===== src/rtl/decode_dispatch_ctrl.sv =====
// Instruction buffer and dispatch sequencer feeding the combinational decoder and rename.
// Define DECODE_DISPATCH_PERF_EN to add saturating dispatch / jump-wait stall counters.
module decode_dispatch_ctrl #(
    parameter int  DEPTH = 4,
    localparam int CW    = $clog2(DEPTH + 1)
) (
    input  logic          clk,
    input  logic          reset,
    input  logic          if_valid_i,
    output logic          if_ready_o,
    input  logic [31:0]   if_inst_i,
    input  logic [31:0]   if_pc_i,
    output logic [31:0]   dec_inst_o,
    output logic [31:0]   dec_pc_o,
    input  logic          dec_jump_i,
    output logic          dec_valid_o,
    input  logic          ren_ready_i,
    input  logic          jump_resolved_i,
    input  logic          flush_i,
    output logic [CW-1:0] count_o
`ifdef DECODE_DISPATCH_PERF_EN
    ,
    output logic [31:0]   perf_dispatch_o,
    output logic [31:0]   perf_jwait_stall_o
`endif
);

    localparam int          AW  = (DEPTH > 1) ? $clog2(DEPTH) : 1;
    localparam logic [31:0] NOP = 32'h00000013;

    typedef enum logic {
        RUN   = 1'b0,
        JWAIT = 1'b1
    } state_t;

    state_t        state_reg;
    logic [AW-1:0] wr_ptr_reg;
    logic [AW-1:0] rd_ptr_reg;
    logic [CW-1:0] count_reg;
    logic [31:0]   inst_mem [DEPTH];
    logic [31:0]   pc_mem   [DEPTH];

    logic empty;
    logic full;
    logic enq;
    logic deq;

    assign empty       = (count_reg == '0);
    assign full        = (count_reg == CW'(DEPTH));
    assign if_ready_o  = !full;
    assign enq         = if_valid_i && !full && !flush_i;
    assign dec_valid_o = !empty && (state_reg == RUN) && !flush_i;
    assign deq         = dec_valid_o && ren_ready_i;
    assign count_o     = count_reg;

    // Head is read asynchronously so an entry is visible the cycle after it is written.
    assign dec_inst_o = empty ? NOP   : inst_mem[rd_ptr_reg];
    assign dec_pc_o   = empty ? 32'd0 : pc_mem[rd_ptr_reg];

    always_ff @(posedge clk) begin
        if (enq) begin
            inst_mem[wr_ptr_reg] <= if_inst_i;
            pc_mem[wr_ptr_reg]   <= if_pc_i;
        end
    end

    always_ff @(posedge clk) begin
        if (reset || flush_i) begin
            wr_ptr_reg <= '0;
            rd_ptr_reg <= '0;
            count_reg  <= '0;
            state_reg  <= RUN;
        end else begin
            if (enq) begin
                wr_ptr_reg <= wr_ptr_reg + AW'(1);
            end
            if (deq) begin
                rd_ptr_reg <= rd_ptr_reg + AW'(1);
            end
            case ({enq, deq})
                2'b10:   count_reg <= count_reg + CW'(1);
                2'b01:   count_reg <= count_reg - CW'(1);
                default: count_reg <= count_reg;
            endcase
            case (state_reg)
                RUN: begin
                    if (deq && dec_jump_i) begin
                        state_reg <= JWAIT;
                    end
                end
                JWAIT: begin
                    if (jump_resolved_i) begin
                        state_reg <= RUN;
                    end
                end
                default: state_reg <= RUN;
            endcase
        end
    end

`ifdef DECODE_DISPATCH_PERF_EN
    logic [31:0] perf_dispatch_reg;
    logic [31:0] perf_jwait_stall_reg;

    // Counters survive flush and stick at all-ones instead of wrapping.
    always_ff @(posedge clk) begin
        if (reset) begin
            perf_dispatch_reg    <= '0;
            perf_jwait_stall_reg <= '0;
        end else begin
            if (deq && (perf_dispatch_reg != '1)) begin
                perf_dispatch_reg <= perf_dispatch_reg + 32'd1;
            end
            if ((state_reg == JWAIT) && !empty && (perf_jwait_stall_reg != '1)) begin
                perf_jwait_stall_reg <= perf_jwait_stall_reg + 32'd1;
            end
        end
    end

    assign perf_dispatch_o    = perf_dispatch_reg;
    assign perf_jwait_stall_o = perf_jwait_stall_reg;
`endif

endmodule


===== config.mk =====
export PLATFORM = asap7
export DESIGN_NAME = decode_dispatch_ctrl
export DESIGN_NICKNAME = d
export VERILOG_FILES = /design/src/rtl/decode_dispatch_ctrl.sv
export SDC_FILE = /design/constraint.sdc
export NUM_CORES = 1
export LEC_CHECK = 0
export BUFFER_PORTS_ARGS = -buffer_cell BUFx2_ASAP7_75t_R
export CORE_MARGIN = 0.75
export CORE_UTILIZATION = 58
export CORNER = TC
export CTS_BUF_LIST = BUFx8_ASAP7_75t_R BUFx16f_ASAP7_75t_R
export DETAILED_ROUTE_END_ITERATION = 12
export HOLD_SLACK_MARGIN = 2.0
export MAX_ROUTING_LAYER = M5
export PLACE_DENSITY = 0.81
export SYNTH_ARGS = -nofsm -noshare
export SYNTH_HDL_FRONTEND = slang
export SYNTH_SLANG_ARGS = --single-unit

===== constraint.sdc =====
# times in ps, capacitances in fF
create_clock -name clk -period 500 [get_ports clk]
set_clock_uncertainty 15 [all_clocks]
set_input_delay 50 -clock clk [delete_from_list [all_inputs] [get_ports clk]]
set_output_delay 50 -clock clk [all_outputs]
set_load 0.5 [all_outputs]

# ---- Word level (Yosys, flattened, before mapping)
# Memories as Yosys holds them, arrays and structs flattened. A register that Yosys moved wholly into a read port is not among the register bits.
# Index checks and enable logic that the tools add are counted.
dict set report word_totals {
  register_bits 8
  ramBits 256
  input_bits 71
  out_inout_bits 69
  elab_cells 38
  mem_count 2
}
# name words word_bits read_ports rd_ports_with_merged_regs write_ports line_no
set mem_list {}
lappend mem_list {inst_mem 4 32 1 1 1 40} ;# logic [31:0] inst_mem [DEPTH];
lappend mem_list {pc_mem 4 32 1 1 1 41} ;# logic [31:0] pc_mem [DEPTH];
dict set report op_classes {
  n_addsub 4
  eq_ne 3
  n_mux 12
  n_bitwise 1
  n_reduce_logical 12
}
# operator n
set op_table {}
lappend op_table {{$mux 32} 2}
lappend op_table {{$mux 2} 4}
lappend op_table {{$logic_and 1x1->1} 6}
lappend op_table {{$pmux 3 s2} 1}
lappend op_table {{$add 2x1->2 const B} 2}
lappend op_table {{$mux 1} 4}
lappend op_table {{$add 3x1->3 const B} 1}
lappend op_table {{$eq 3x3->1 const B} 1}
lappend op_table {{$logic_not 1->1} 3}
lappend op_table {{$logic_not 3->1} 1}
lappend op_table {{$sub 3x1->3 const B} 1}
lappend op_table {{$eq 2x1->1 const B} 1}
lappend op_table {{$eq 2x2->1 const B} 1}
lappend op_table {{$pmux 1 s2} 1}
lappend op_table {{$reduce_bool 2->1} 1}
lappend op_table {{$logic_or 1x1->1} 1}
lappend op_table {{$not 1->1} 1}

# ---- Depth between registers and ports, before layout
dict set report logic_depth {
  word_depth 8
  mapped_depth 9
  ltp_nobuf 5
}

# ---- Worst setup path after synthesis
# No wires, ideal clock.
dict set report synth_path {
  kind {reg2reg}
  startpoint {register count_reg[0], in the netlist count_o[0]}
  endpoint {memory pc_mem[1][12]}
  setup_time_ps 19.8
  arrival_ps 241.3
  t_required_ps 465.2
  slack_ps 223.8
  stages_incl_launch_ff 9
  path_buffers 3
  period_less_slack_ps 276.2
  cell_sequence {DFFHQNx1 > NAND2x2 > OA211x2 > BUFx6f > AND3x4 > BUFx12f > BUFx12f > NOR2x1 > AO21x1}
}
dict set report synth_between {
  elab_chain_len 6
}
# item line_no
set synth_lines {}
lappend synth_lines {{start, declared} 39} ;# logic [CW-1:0] count_reg;
lappend synth_lines {{start signal, assigned} 81} ;# 2'b10: count_reg <= count_reg + CW'(1);
lappend synth_lines {{start signal, assigned} 82} ;# 2'b01: count_reg <= count_reg - CW'(1);
lappend synth_lines {{start signal, assigned} 83} ;# default: count_reg <= count_reg;
lappend synth_lines {{$eq 3x3->1} 49} ;# assign full = (count_reg == CW'(DEPTH));
lappend synth_lines {{$logic_not 1->1} 51} ;# assign enq = if_valid_i && !full && !flush_i;
lappend synth_lines {{$logic_and 1x1->1 (2 in a row)} 51}
lappend synth_lines {{$mux 1} 61} ;# if (enq) begin
lappend synth_lines {{$mux 1 (not written as such)} 63} ;# pc_mem[wr_ptr_reg] <= if_pc_i;
lappend synth_lines {{end, declared} 41}
# Every way passes these cells.

==> out/metrics.csv <==
metric,value,unit
LEAKAGE,0.185,uW
Vias/cell,6.80,
r2r startpoint,count_o[1]$_SDFFE_PP0P_,
H-tree Lvls,1,
Startpoint Class,flop,
hold path startpoint,flush_i,
Int Pwr,1220,uW
status,"complete, no violations",
Total Routing Usage GR,13.4,%
CTS tree,built,
Achievable Freq,2.21,GHz
final wirelength,3110,um
share of cells above drive strength 1,45.5,%
"Cell Area, Synth",182,um2
RSZ-0062 raised after global routing,no,
post-route clock period utilization,90.5,%
Clock Power Share,28.4,%
WL M4,244,um
Reg area,77.6,um2
crit path DAT,388,ps
Syn Nets,1453,
Num CTS Buffers,31,
Syn Area/Cell,0.132,um2
ys async rst share,0,%
DP Area,185,um2
core area,311,um2
combinational share of power,18.8,%
Slew HR,32.1,%
M2 Wirelength,1270,um
post-route cell area,202,um2
clk root buf,BUFx8,
Clock Latency Late Sink,84,ps
Setup Viol. Count Final,0,
Hold Path Class,input port to flop,
drc violations,0,
Max Used Layer,M5,
first-pass GRT wire length,5150,um
Layout fillers,1597,
Yosys Warn Count,1,
max_cap viols,0,
synthesized flop and latch total,266,
nets,1673,
Mapped Cells,1382,
Clock Sinks,266,
Die Ht,19.2,um
sw frac,24.2,%
Sequential Power Share,52.7,%
HPWL after DPL,1860,um
Die W,19.2,um
ANT cells,0,
Via Count,11900,
Starting Density,58.6,%
1st-iter DRT viols,249,
global placement routability congestion,0.567,
switching pwr,390,uW
Cell variety after synth,28,
Area Growth Syn to Fin,10.9,%
Worst-Margin Slew,217,ps
dominant register cell in the synthesized netlist,DFFHQNx1,
clock transition at the registers of the reported paths,15,ps
crit-path cells,BUFx3 > NAND2x1 > OA211x2 > OA21x2 > BUFx2,
CP Max Fanout,37,
Worst EP required,435,ps
Port Buf Inserts,139,
Setup TNS,0,ps
Total Die Area,370,um2
DRT antenna net count,0,
WP buf/inv,2,
multi-input logic area,84.9,um2
grt ovf,0,
PwrDens,7970,nW/um2
wire length on M3,1500,um
"Hold Vio Cnt, Final",0,
Worst path top cell family by delay,flip-flops,
"reg-to-reg slack, setup",125,ps
largest net degree at the start of global routing,65,
Worst Setup End Kind,output port,
Crit path largest cell delay,119,ps
"Seq/Total Area, Yosys",42.6,%
fin crit period,453,ps
Final Slew Violations,0,
detailed-router iteration count before antenna repair,4,
# IOs,140,
crit path kind,flop to output port,
VDD IR max,2.35,mV
vias in the first global route,11300,
Avg WL per Cell,1.77,um
Clock Path Buffers,3,
FP Rows,65,
"slowest stage cell, crit path",DFFHQNx3,
-- what timing repair did --
| item | CTS | global route |
|---|---|---|
| hold endpoints to repair | 264 | 0 |
| hold buffers | 133 | 0 |
| resized for setup | 0 | 0 |
| setup buffers | 0 | 0 |
-- layout make-up --
| type | count | area share, % |
|---|---|---|
| timing repair buffer | 294 | 11.2 |
| inverter | 139 | 3.02 |
| tap | 130 | 1.88 |
| sequential | 266 | 38.4 |
| clock buffer | 35 | 3.03 |
| multi-input combinational | 870 | 42.0 |
| clock inverter | 21 | 0.469 |
-- synth_stat cells, drive strengths merged, types with 4 or more instances --
| cell type | count | share of area [%] |
|---|---|---|
| AND2 | 4 | 0.19 |
| AND3 | 11 | 0.78 |
| AO21 | 254 | 14 |
| BUF | 107 | 7.5 |
| DFFHQN | 266 | 43 |
| INV | 139 | 3.3 |
| NAND2 | 132 | 6.4 |
| NOR2 | 254 | 12 |
| OA21 | 63 | 3.5 |
| OA211 | 129 | 8.3 |
| OAI21 | 4 | 0.26 |
| OR3 | 6 | 0.29 |
-- logic make-up after synthesis --
logic type             synth area share, %
buffers and inverters                 10.8
AO/OA/AOI/OAI                         26.1
flip-flops                            42.6
XOR/XNOR                             0.352
AND/OR/NAND/NOR                       20.1
-- power groups by stage --
stage,clock network [uW],registers [uW],logic (uW)
CTS,463,850,303
finish,458,850,304
detailed placement,0,869,285
floorplan,0,863,256
global route,483,855,320
global placement,0,868,281
-- tightest hold or removal path: stages --
cell    delay (ps)
BUFx2           17
NOR2x1          26
AND3x1          23
-- routing by layer --
| layer | vias up | GRT usage, % |
|---|---|---|
| M1 | 4971 | - |
| M2 | 6348 | 24.1 |
| M3 | 493 | 21.3 |
| M4 | 125 | 2.15 |
| M5 | 0 | 2.28 |
| M6 | 0 | - |
| M7 | - | - |
-- layout by cell type (no fill, tap or decap), types with 6 or more instances in the layout --
master / netlist / routed
DFFHQNx1: 266 / 264
OA211x2: 129 / 129
BUFx8: 0 / 35
AO21x1: 54 / 54
OR3x1: 6 / 6
AO21x2: 200 / 200
BUFx2: 50 / 272
INVx1: 139 / 158
BUFx3: 22 / 8
AND3x1: 7 / 7
BUFx6f: 8 / 13
OA21x2: 63 / 63
NOR2x1: 254 / 254
NAND2x1: 131 / 131
-- through the flow --
stage / hold slack [ps] / worst slack, ps / util, % / power (uW) / cells
5_1_grt: 3.43 / 30.5 / 65.0 / 1660 / 1755
3_3_place_gp: 36.6 / 133 / 59.6 / 1150 / 1566
6_report: 5.36 / 47.3 / 65.0 / 1610 / 1755
4_1_cts: 2.49 / 46.5 / 65.0 / 1620 / 1755
2_1_floorplan: 35.2 / 224 / - / 1120 / 1382
3_5_place_dp: 37.3 / 128 / 59.6 / 1150 / 1566
-- worst paths after layout --
kind | endpoint | depth (start not counted)
min | flop | 3
max reg2reg | inst_mem[1][13]$_DFFE_PP_ | 6
max | dec_inst_o[23] | 5
min reg2reg | inst_mem[3][4]$_DFFE_PP_ | 1
Power figures use the tool's default switching activity.
